[src/rtl/prog_loader_pkg.sv]
// Shared state encoding and default parameter values for the program loader.
package prog_loader_pkg;
    typedef enum logic [1:0] {
        ST_IDLE = 2'd0,
        ST_LOAD = 2'd1,
        ST_RUN  = 2'd2,
        ST_FIN  = 2'd3
    } state_t;

    localparam int DEF_DATA_W = 32;
    localparam int DEF_ADDR_W = 8;
    localparam int DEF_CNT_W  = 16;
endpackage

[src/rtl/prog_loader_cnt.sv]
// Saturating run-cycle counter with terminal-count compare against a limit.
module prog_loader_cnt #(
    parameter int CNT_W = prog_loader_pkg::DEF_CNT_W
) (
    input  logic             clk,
    input  logic             rst_n,
    input  logic             clear,
    input  logic             en,
    input  logic [CNT_W-1:0] limit,
    output logic [CNT_W-1:0] count,
    output logic             hit
);
    logic [CNT_W:0] count_inc;

    // One bit wider so the compare cannot alias when count is all-ones.
    assign count_inc = {1'b0, count} + {{CNT_W{1'b0}}, 1'b1};
    assign hit       = en && (limit != '0) && (count_inc == {1'b0, limit});

    always_ff @(posedge clk or negedge rst_n) begin
        if (!rst_n) begin
            count <= '0;
        end else if (clear) begin
            count <= '0;
        end else if (en && (count != {CNT_W{1'b1}})) begin
            count <= count_inc[CNT_W-1:0];
        end
    end
endmodule

[src/rtl/prog_loader.sv]
// Streams a program image into external memory, releases the core and
// supervises it until HALT or a run-cycle limit.
//   state   | meaning
//   IDLE    | waiting for start
//   LOAD    | accepting image words, writing memory
//   RUN     | core released, counting cycles
//   FIN     | core stopped, status held until next start
module prog_loader
    import prog_loader_pkg::*;
#(
    parameter int DATA_W = DEF_DATA_W,
    parameter int ADDR_W = DEF_ADDR_W,
    parameter int CNT_W  = DEF_CNT_W
) (
    input  logic              clk,
    input  logic              rst_n,
    input  logic              s_valid,
    output logic              s_ready,
    input  logic [DATA_W-1:0] s_data,
    input  logic              s_last,
    input  logic [ADDR_W-1:0] base_addr,
    input  logic              start,
    input  logic [CNT_W-1:0]  timeout_lim,
    input  logic              core_halted,
    output logic              mem_we,
    output logic [ADDR_W-1:0] mem_addr,
    output logic [DATA_W-1:0] mem_wdata,
    output logic              core_run,
    output logic [ADDR_W-1:0] pc_init,
    output logic              done,
    output logic              timeout,
    output logic              overflow,
    output logic [CNT_W-1:0]  run_cycles
);
    state_t            state, state_nxt;
    logic [ADDR_W-1:0] ptr;
    logic [CNT_W-1:0]  lim_q;
    logic              accept;
    logic              go;
    logic              hit;

    assign accept    = (state == ST_LOAD) && s_valid;
    assign go        = start && ((state == ST_IDLE) || (state == ST_FIN));
    assign s_ready   = (state == ST_LOAD);
    assign core_run  = (state == ST_RUN);
    assign mem_we    = accept;
    assign mem_addr  = ptr;
    assign mem_wdata = accept ? s_data : '0;

    always_comb begin
        state_nxt = state;
        case (state)
            ST_IDLE, ST_FIN: if (start) state_nxt = ST_LOAD;
            ST_LOAD:         if (accept && s_last) state_nxt = ST_RUN;
            ST_RUN:          if (core_halted || hit) state_nxt = ST_FIN;
            default:         state_nxt = ST_IDLE;
        endcase
    end

    always_ff @(posedge clk or negedge rst_n) begin
        if (!rst_n) begin
            state <= ST_IDLE;
        end else begin
            state <= state_nxt;
        end
    end

    always_ff @(posedge clk or negedge rst_n) begin
        if (!rst_n) begin
            ptr      <= '0;
            pc_init  <= '0;
            lim_q    <= '0;
            done     <= 1'b0;
            timeout  <= 1'b0;
            overflow <= 1'b0;
        end else if (go) begin
            ptr      <= base_addr;
            pc_init  <= base_addr;
            lim_q    <= timeout_lim;
            done     <= 1'b0;
            timeout  <= 1'b0;
            overflow <= 1'b0;
        end else if (accept) begin
            ptr <= ptr + 1'b1;
            if (ptr == {ADDR_W{1'b1}}) overflow <= 1'b1;
        end else if (state == ST_RUN) begin
            // HALT wins over a limit hit in the same cycle.
            if (core_halted) done <= 1'b1;
            else if (hit)    timeout <= 1'b1;
        end
    end

    prog_loader_cnt #(.CNT_W(CNT_W)) u_cnt (
        .clk   (clk),
        .rst_n (rst_n),
        .clear (go),
        .en    (state == ST_RUN),
        .limit (lim_q),
        .count (run_cycles),
        .hit   (hit)
    );
endmodule

[config.mk]
export PLATFORM = asap7
export DESIGN_NAME = prog_loader
export DESIGN_NICKNAME = d
export VERILOG_FILES = /design/src/rtl/prog_loader_pkg.sv /design/src/rtl/prog_loader_cnt.sv /design/src/rtl/prog_loader.sv
export SDC_FILE = /design/constraint.sdc
export NUM_CORES = 1
export LEC_CHECK = 0
export ABC_AREA = 1
export BUFFER_PORTS_ARGS = -buffer_cell BUFx2_ASAP7_75t_R
export CAP_MARGIN = 5
export CELL_PAD_IN_SITES_DETAIL_PLACEMENT = 1
export CELL_PAD_IN_SITES_GLOBAL_PLACEMENT = 2
export CORE_MARGIN = 1.2
export CORE_UTILIZATION = 35
export CORNER = TC
export DETAILED_ROUTE_END_ITERATION = 8
export PLACE_DENSITY = 0.94
export SYNTH_ARGS = -nofsm -noshare
export SYNTH_HDL_FRONTEND = slang
export SYNTH_SLANG_ARGS = --single-unit
[constraint.sdc]
# times in ps, capacitances in fF
create_clock -name clk -period 520 [get_ports clk]
set_clock_uncertainty 5 [all_clocks]
set_input_delay 52 -clock clk [delete_from_list [all_inputs] [get_ports clk]]
set_output_delay 52 -clock clk [all_outputs]
set_load 2 [all_outputs]
==> metrics.cfg, run 1 <==
[worst_setup_path]
worstPathArrival_ps=452
cp_max_fo=26
rr_worst_depth=8
critPathKind=reg2reg
crit_required_ps=559
crit_start=state[0]
cp-end-kind=flip-flop
reg2reg_from=state[0]
startpoint_type=flip-flop

[timing]
hold_ws_ps=4.94
slew_headroom=0.231
hold_viol_final=0
layout_min_cycle_time_ps=413
post-route-period-util=0.795
rsz0062_at_grt=false
slew_viol_final=0
max_freq_mhz=2420
setup_violations=0
worst_pin_slew_ps=246
tns_ps=0
fin_ws_ps=107

[synth]
post-synth-top-area-fraction=0.380
yosysTopAreaCell=DFFASRHQNx1
avgSynthCellArea_um2=0.125
async_flop_share=1.00
synth_area_leaders=DFFASRHQNx1 (38%), AND3x1 (9.6%), NOR2x1 (8.6%), NAND2x1 (6.3%), AO21x1 (6.0%)
netlist_area_um2=52.9
ys_ff_latch=53
ys_types=27
synth_common_cells=INVx1 (64), AND3x1 (58), DFFASRHQNx1 (53), NOR2x1 (52), NAND2x1 (38)
ys_seq_area_frac=0.380
synth_cells=422
synth_top_flop_cell=DFFASRHQNx1
yosysMostFrequentCell=INVx1
yosys_warnings=1

[clocking]
root_buffer=BUFx4
cts_tree=done
cts_setup_buffers=0
clk_latency_ps=63
clock_path_buffers=2
cts_made_buffers=5
post_cts_resized=0
htree_num_levels=2
cts_sinks=53
cts.reportedPaths.clkPinSlew_ps=32

[routing]
routed-wl-m4_um=183
vias=4467
via_per_inst=6.46
firstDrtPassIters=4
drcViolationCount=0
postRouteAntennaNets=0
wl_m3_um=658
drt-initial-drc-count=125
finalWirelength_um=1410
wl_m2_um=517
wl_per_cell_um=2.04

[power_and_ir_drop]
power.density_mw_per_mm2=8790
p_leak_nw=46.8
peakVddDrop_mv=2.45
finalPower_mw=0.592

[grt]
grt_pass1_vias=4461
grt_pass1_wl_um=2210
top_usage_layer=M2
overflow=0
grt_max_degree=54
m2_usage=0.166
grtUsagem4=0.0491
grt_util_all_layers=0.0804
grt_use_m3=0.155

[placed_design]
port_buffers=131
pre_cts_slack_ps=107
dp.cells=677
place_area_um2=66.1
dpl.hpwl_um=1140
place.gp.congestion=0.555

[finish]
diodes=0
final_util=0.465
drive_gt1_frac=0.308
final_cells=691
final_area_um2=67.4
fin_nets=664
synthToLayoutAreaGrowth_pct=27.4

[hold_path]
holdCritPathClass=in2reg
min_from=timeout_lim[9]
worstHoldPathCells=2

[job]
cap_violations=0

[floorplan]
dieHeight_um=14.7
row_count=44
die_x_um=14.7
dieArea_um2=216
initial_core_util=0.365
io_pins=132
core-area_um2=145

[outcome]
status=complete, no violations

## cell type report
cell class                 count  area (um2)
clock buffer                   5       0.510
tap                           88        2.57
timing repair buffer         139        10.2
multi-input combinational    283        28.4
inverter                      67        2.97
fill                        1041        77.6
tie                           53        2.32
sequential                    53        20.1
clock inverter                 3       0.321
## registers in the layout, summed over array words and instances (netlist names)
| register | cells |
|---|---|
| done | 1 |
| lim_q | 16 |
| mem_addr | 8 |
| overflow | 1 |
| pc_init | 8 |
| state | 2 |
| timeout | 1 |
| u_cnt.count | 16 |
## critical path: stages, from the launching register on
cell	delay [ps]
DFFASRHQNx1	79
INVx1	23
NOR2x1	48
NOR2x2	20
AND2x2	72
INVx2	63
AO21x1	39
AO21x1	26
AOI22x1	15
## power breakdown
group          internal [mW]  switching (mW)
registers              0.159          0.0357
clock network         0.0216          0.0456
logic                  0.143           0.187
total                  0.324           0.268
## cells in the final DEF, fill, tap and decap left out, types with 2 or more instances in the layout
master / n
AND2x2: 13
AND3x1: 58
AO21x1: 36
AO221x1: 3
AO32x1: 16
AOI21x1: 18
BUFx2: 137
BUFx3: 2
BUFx4: 5
DFFASRHQNx1: 53
INVx1: 64
INVx2: 3
INVx5: 2
NAND2x1: 38
NAND2x2: 2
NAND3x1: 5
NOR2x1: 52
NOR2x2: 5
NOR3x1: 5
OA211x2: 2
OA21x2: 5
OAI21x1: 14
TIEHIx1: 53
XOR2x2: 6
## kinds of logic (layout without fill, tap and decap cells)
family                    Yosys count  after routing  share of synthesized area
AOI/OAI and AO/OA                  96             96                      0.193
xor gates and xnor gates            7              7                     0.0212
buffers and inverters              85            214                     0.0819
DFF                                53             53                      0.380
other                               1             53                   0.000827
and+or+nand+nor                   180            180                      0.323
## timing repair
action                                 in CTS  in global routing
setup endpoints to repair                   0                  0
hold buffers                                1                  5
endpoints found under the hold margin       1                  5
## path summary, 6_finish.rpt
| check | slack (ps) | end |
|---|---|---|
| max | 107 | mem_addr[1] |
| min | 5 | lim_q[9] |
| max reg2reg | 107 | mem_addr[1] |
| min reg2reg | 57 | mem_addr[1] |
| max in group asynchronous | 434 | u_cnt.count[4] |
| min in group asynchronous | 23 | pc_init[4] |
## per-layer routing
metal	vias up	part of all wire
M7	-	0
M6	0	0
M5	0	0.036
M4	57	0.13
M3	284	0.47
M2	2433	0.37
M1	1693	-
Power figures use the tool's default switching activity.
==> run 2, diff against run 1 <==
--- a/config.mk
+++ b/config.mk
@@ -11,10 +11,10 @@
 export CELL_PAD_IN_SITES_DETAIL_PLACEMENT = 1
 export CELL_PAD_IN_SITES_GLOBAL_PLACEMENT = 2
 export CORE_MARGIN = 1.2
-export CORE_UTILIZATION = 35
+export CORE_UTILIZATION = 32
 export CORNER = TC
 export DETAILED_ROUTE_END_ITERATION = 8
-export PLACE_DENSITY = 0.94
+export PLACE_DENSITY = 0.88
 export SYNTH_ARGS = -nofsm -noshare
 export SYNTH_HDL_FRONTEND = slang
 export SYNTH_SLANG_ARGS = --single-unit
==> constraint.sdc (replaced) <==
# times in ps, capacitances in fF
create_clock -name clk -period 420 [get_ports clk]
set_clock_uncertainty 5 [all_clocks]
set_input_delay 42 -clock clk [delete_from_list [all_inputs] [get_ports clk]]
set_output_delay 42 -clock clk [all_outputs]
set_load 2 [all_outputs]
==> run 2 against run 1 <==
Against the previous run:
- register-to-register slack got worse by 51 ps
- clock power grew 16%
- sequential share of layout area down 0.26 points
- sequential cell count stayed put
- power up 24%
- routed wire length rose by 5.7%
- via count grew 1.8%
- combinational power grew 25%
- die area grew 7.8%
- largest cell class unchanged
==> metrics.cfg, run 2 (synthesis gave the netlist of run 1 again) <==
[routing]
drt-initial-drc-count=174  ; was 125
wl_per_cell_um=2.12  ; was 2.04 um
wl_m2_um=517  ; unchanged
routed-wl-m4_um=226  ; was 183 um
via_per_inst=6.47  ; was 6.46
wl_m3_um=694  ; was 658 um
vias=4546  ; was 4467
postRouteAntennaNets=0  ; unchanged
drcViolationCount=0  ; unchanged
finalWirelength_um=1490  ; was 1410 um
firstDrtPassIters=4  ; unchanged

[finish]
fin_nets=670  ; was 664
layout_common_cells=BUFx2 (140), INVx1 (64), AND3x1 (58), DFFASRHQNx1 (53), TIEHIx1 (53)  ; was BUFx2 (137), INVx1 (64), AND3x1 (58), DFFASRHQNx1 (53), TIEHIx1 (53)
diodes=0  ; unchanged
drive_gt1_frac=0.315  ; was 0.308
synthToLayoutAreaGrowth_pct=28.5  ; was 27.4%
nFillCells=1114  ; was 1041
top_regs=lim_q: 16 flops, u_cnt.count: 16 flops  ; unchanged
layout_commonest_cell=BUFx2  ; unchanged

[clocking]
cts_made_buffers=5  ; unchanged
cts_tree=done  ; unchanged
root_buffer=BUFx4  ; unchanged
cts_sinks=53  ; unchanged
htree_num_levels=2  ; unchanged
cts_setup_buffers=0  ; unchanged
cts.reportedPaths.clkPinSlew_ps=31  ; was 32 ps
post_cts_resized=0  ; unchanged
clock_path_buffers=2  ; unchanged
hold_buffers=8  ; was 1
clk_latency_ps=61  ; was 63 ps

[worst_setup_path]
cp_top_family=simple AND/OR/NAND/NOR gates  ; unchanged
path_buf_inv=1  ; was 2
crit_required_ps=456  ; was 559 ps
critPathKind=reg2reg  ; unchanged
worstPathArrival_ps=401  ; was 452 ps
critPathMaxStageDelay_ps=83  ; was 79 ps
cp_cell_sequence=NOR2x2, NAND2x2, NOR2x2, AOI21x1, NOR2x1, INVx1, OAI21x1, NOR2x1, NAND2x1, NOR3x1, OAI21x1, AOI21x1  ; was INVx1, NOR2x1, NOR2x2, AND2x2, INVx2, AO21x1, AO21x1, AOI22x1
slowest_stage=DFFASRHQNx1  ; unchanged
cp-end-kind=flip-flop  ; unchanged
cp_max_fo=7  ; was 26
startpoint_type=flip-flop  ; unchanged

[power_and_ir_drop]
peakVddDrop_mv=2.67  ; was 2.45 mV
p_leak_nw=47.3  ; was 46.8 nW
power.density_mw_per_mm2=10800  ; was 8790 mW/mm2

[timing]
hold_ws_ps=4.13  ; was 4.94 ps
post-route-period-util=0.868  ; was 0.795
rsz0062_at_grt=false  ; unchanged
slew_viol_final=0  ; unchanged
hold_viol_final=0  ; unchanged
max_freq_mhz=2740  ; was 2420 MHz
slew_headroom=0.433  ; was 0.231
layout_min_cycle_time_ps=365  ; was 413 ps
setup_violations=0  ; unchanged
tns_ps=0  ; unchanged
worst_pin_slew_ps=182  ; was 246 ps

[placed_design]
place.gp.congestion=0.544  ; was 0.555
port_buffers=131  ; unchanged
dpl.hpwl_um=1190  ; was 1140 um

[grt]
grt_max_degree=39  ; was 54
grt_util_all_layers=0.0794  ; was 0.0804
grt_pass1_wl_um=2340  ; was 2210 um
overflow=0  ; unchanged
grt_pass1_vias=4490  ; was 4461

[outcome]
status=complete, no violations  ; unchanged

[job]
cap_violations=0  ; unchanged

[floorplan]
die_x_um=15.3  ; was 14.7 um
initial_core_util=0.326  ; was 0.365
row_count=47  ; was 44
io_pins=132  ; unchanged
dieArea_um2=233  ; was 216 um2
dieHeight_um=15.3  ; was 14.7 um
core-area_um2=162  ; was 145 um2

[hold_path]
holdCritPathClass=in2async  ; was in2reg

==> run 2: cell count changes in the layout (fill, tap and decap cells not counted) <==
cell   before  now
BUFx3       2    6
BUFx2     137  140
INVx3       0    1
INVx5       2    1
INVx6       1    0
==> run 2: metal layers <==
layer,GRT usage,part of all wire,vias to the layer above
M1,-,-,1705
M2,0.166,0.35,2447
M3,0.152,0.47,331
M4,0.0484,0.15,63
M5,0.0223,0.036,0
M6,0,0,0
M7,0,0,-
==> run 2: worst paths after layout <==
path | end | from | depth (start not counted) | slack [ps]
setup / recovery | state[1] | u_cnt.count[0] | 12 | 55
min in group clk | lim_q[13] | timeout_lim[13] | 3 | 5
hold reg to reg | mem_addr[1] | mem_addr[1] | 1 | 57
setup reg to reg | state[1] | u_cnt.count[0] | 12 | 55
max in group asynchronous | mem_addr[2] | rst_n | 2 | 301
hold / removal | u_cnt.count[2] | rst_n | 1 | 4
==> run 2: layout make-up <==
class | count | area [um2] | area share
clock buffers | 6 | 0.583 | 0.00858
clock inverters | 2 | 0.175 | 0.00257
inverters | 67 | 2.97 | 0.0438
multi-input cells | 283 | 28.4 | 0.418
flip-flops and latches | 53 | 20.1 | 0.296
well taps | 94 | 2.74 | 0.0403
tie cells | 53 | 2.32 | 0.0341
repair buffers | 145 | 10.7 | 0.157
==> run 2: through the flow <==
step	std cells	area, um2	utilization	setup WS, ps	power, mW
2_1_floorplan	474	55.2	-	87.2	0.562
3_3_place_gp	687	66.6	0.410	68.0	0.653
3_5_place_dp	687	66.6	0.410	57.7	0.659
4_1_cts	703	68.0	0.419	56.7	0.738
5_1_grt	703	68.0	0.419	37.2	0.769
6_report	703	68.0	0.419	55.4	0.732
==> run 2: power breakdown <==
group          leakage [nW]  internal, mW  total, mW  switching (mW)
Combinational          37.9         0.178      0.413           0.235
Sequential             8.54         0.197      0.241          0.0443
Clock                 0.870        0.0267     0.0781          0.0514
Total                  47.3         0.402      0.732           0.330
==> run 3, diff against run 2 <==
--- a/config.mk
+++ b/config.mk
@@ -7,7 +7,6 @@
 export LEC_CHECK = 0
 export ABC_AREA = 1
 export BUFFER_PORTS_ARGS = -buffer_cell BUFx2_ASAP7_75t_R
-export CAP_MARGIN = 5
 export CELL_PAD_IN_SITES_DETAIL_PLACEMENT = 1
 export CELL_PAD_IN_SITES_GLOBAL_PLACEMENT = 2
 export CORE_MARGIN = 1.2
@@ -15,6 +14,7 @@
 export CORNER = TC
 export DETAILED_ROUTE_END_ITERATION = 8
 export PLACE_DENSITY = 0.88
+export RECOVER_POWER = 25
 export SYNTH_ARGS = -nofsm -noshare
 export SYNTH_HDL_FRONTEND = slang
 export SYNTH_SLANG_ARGS = --single-unit
==> run 3 against run 2 <==
Against the previous run:
- critical path depth is the same
- largest power group unchanged
- final cell count did not move
- die area unchanged
- non-clock buffer count unchanged
- critical endpoint unchanged
==> metrics.cfg, run 3 (synthesis gave the netlist of run 1 again) <==
[timing]
slew_viol_final=0  ; unchanged
setup_violations=0  ; unchanged
slew_headroom=0.434  ; was 0.433
rsz0062_at_grt=false  ; unchanged
tns_ps=0  ; unchanged
worst_pin_slew_ps=181  ; was 182 ps
max_freq_mhz=2740  ; unchanged
layout_min_cycle_time_ps=365  ; unchanged
hold_viol_final=0  ; unchanged
post-route-period-util=0.868  ; unchanged

[clocking]
clock_path_buffers=2  ; unchanged
cts.reportedPaths.clkPinSlew_ps=31  ; about the same
cts_setup_buffers=0  ; unchanged
root_buffer=BUFx4  ; unchanged
htree_num_levels=2  ; unchanged
cts_sinks=53  ; unchanged
cts_made_buffers=5  ; unchanged
clk_latency_ps=61  ; about the same
cts_tree=done  ; unchanged

[finish]
regArea_um2=20.1  ; unchanged
nFillCells=1113  ; was 1114
layout_common_cells=BUFx2 (141), INVx1 (64), AND3x1 (58), DFFASRHQNx1 (53), TIEHIx1 (53)  ; was BUFx2 (140), INVx1 (64), AND3x1 (58), DFFASRHQNx1 (53), TIEHIx1 (53)
drive_gt1_frac=0.315  ; unchanged
final_area_um2=68.0  ; about the same
multi_input_area_um2=28.4  ; unchanged
fin_nets=670  ; unchanged
top_regs=lim_q: 16 flops, u_cnt.count: 16 flops  ; unchanged
diodes=0  ; unchanged
layout_commonest_cell=BUFx2  ; unchanged
synthToLayoutAreaGrowth_pct=28.5  ; about the same

[placed_design]
place_area_um2=66.6  ; unchanged
port_buffers=131  ; unchanged
place.gp.congestion=0.544  ; unchanged
dpl.hpwl_um=1190  ; unchanged

[worst_setup_path]
reg2reg_from=u_cnt.count[0]  ; unchanged
r2r_setup_slack_ps=55  ; about the same
critPathKind=reg2reg  ; unchanged
cp-end-kind=flip-flop  ; unchanged
cp_max_fo=7  ; unchanged
crit_required_ps=456  ; about the same
worstPathArrival_ps=401  ; about the same
rr_endpoint=state[1]  ; unchanged
rr_worst_depth=12  ; unchanged
startpoint_type=flip-flop  ; unchanged

[grt]
grt_pass1_wl_um=2340  ; unchanged
overflow=0  ; unchanged
grt_max_degree=39  ; unchanged
grt_util_all_layers=0.0794  ; unchanged
grt_pass1_vias=4490  ; unchanged

[power_and_ir_drop]
comb_power_share=0.564  ; about the same
p_sw_mw=0.330  ; about the same
p_clk_frac=0.107  ; about the same
intPower_mw=0.402  ; about the same
power.density_mw_per_mm2=10800  ; about the same
p_leak_nw=47.3  ; about the same
seq_power_share=0.330  ; about the same
peakVddDrop_mv=2.67  ; about the same
swShare=0.451  ; about the same

[floorplan]
initial_core_util=0.326  ; unchanged
dieHeight_um=15.3  ; unchanged
die_x_um=15.3  ; unchanged
dieArea_um2=233  ; unchanged
row_count=47  ; unchanged
io_pins=132  ; unchanged
core-area_um2=162  ; unchanged

[routing]
drcViolationCount=0  ; unchanged
postRouteAntennaNets=0  ; unchanged
drt-initial-drc-count=174  ; unchanged
finalWirelength_um=1490  ; unchanged
vias=4546  ; unchanged
firstDrtPassIters=4  ; unchanged
via_per_inst=6.47  ; unchanged
wl_per_cell_um=2.12  ; unchanged

[hold_path]
holdCritPathClass=in2async  ; unchanged

[job]
cap_violations=0  ; unchanged

[outcome]
status=complete, no violations  ; unchanged

[run 3: area by class of cell]
cell class                      count  share of cell area
Inverter                           67              0.0438
Timing Repair Buffer              145               0.157
Clock buffer                        6             0.00858
Multi-Input combinational cell    283               0.418
Tie cell                           53              0.0341
Tap cell                           94              0.0403
Sequential cell                    53               0.296
Clock inverter                      2             0.00257
[run 3: how the worst max path moves through the flow]
stage          cells after the start      startpoint  endpoint
2_1_floorplan                     11  u_cnt.count[0]  state[1]
5_1_grt                           12  u_cnt.count[0]  state[1]
6_report                          12  u_cnt.count[0]  state[1]
4_1_cts                           12  u_cnt.count[0]  state[1]
3_5_place_dp                      12  u_cnt.count[0]  state[1]
3_3_place_gp                      12  u_cnt.count[0]  state[1]
[run 3: metrics by stage]
| step | setup WS (ps) | std cells | total power, mW | hold WS [ps] | util |
|---|---|---|---|---|---|
| after floorplan | 87.2 | 474 | 0.562 | 15.8 | - |
| after global routing | 37.2 | 703 | 0.769 | 2.20 | 0.418 |
| after global placement | 68.0 | 687 | 0.653 | 57.0 | 0.410 |
| after CTS | 56.7 | 703 | 0.738 | 3.37 | 0.419 |
| after detailed placement | 57.7 | 687 | 0.659 | 57.5 | 0.410 |
| final | 55.4 | 703 | 0.732 | 4.03 | 0.418 |
[run 3: what timing repair did]
item / CTS / global route
hold buffers: 8 / 0
gates resized for setup: 0 / 0
endpoints found under the hold margin: 9 / 0
[run 3: critical path, stage by stage (launching register included)]
cell         delay, ps
DFFASRHQNx1         83
NOR2x2              40
NAND2x2             39
NOR2x2              31
AOI21x1             24
NOR2x1              16
INVx1               14
OAI21x1             11
NOR2x1              13
NAND2x1             12
NOR3x1              21
OAI21x1             18
AOI21x1             14
[run 3: power groups by stage]
stage | sequential [mW] | clock (mW) | combinational [mW]
finish | 0.241 | 0.0781 | 0.413
global route | 0.246 | 0.0852 | 0.438
CTS | 0.242 | 0.0802 | 0.416
detailed placement | 0.246 | 0 | 0.413
global placement | 0.245 | 0 | 0.408
floorplan | 0.240 | 0 | 0.322
[run 3: layer usage]
| metal | vias to the layer above | routed length [um] | GRT usage |
|---|---|---|---|
| M1 | 1705 | - | - |
| M2 | 2447 | 517 | 0.166 |
| M3 | 331 | 694 | 0.152 |
| M4 | 63 | 226 | 0.0484 |
| M5 | 0 | 53 | 0.0223 |
| M6 | 0 | 0 | 0 |
| M7 | - | 0 | 0 |
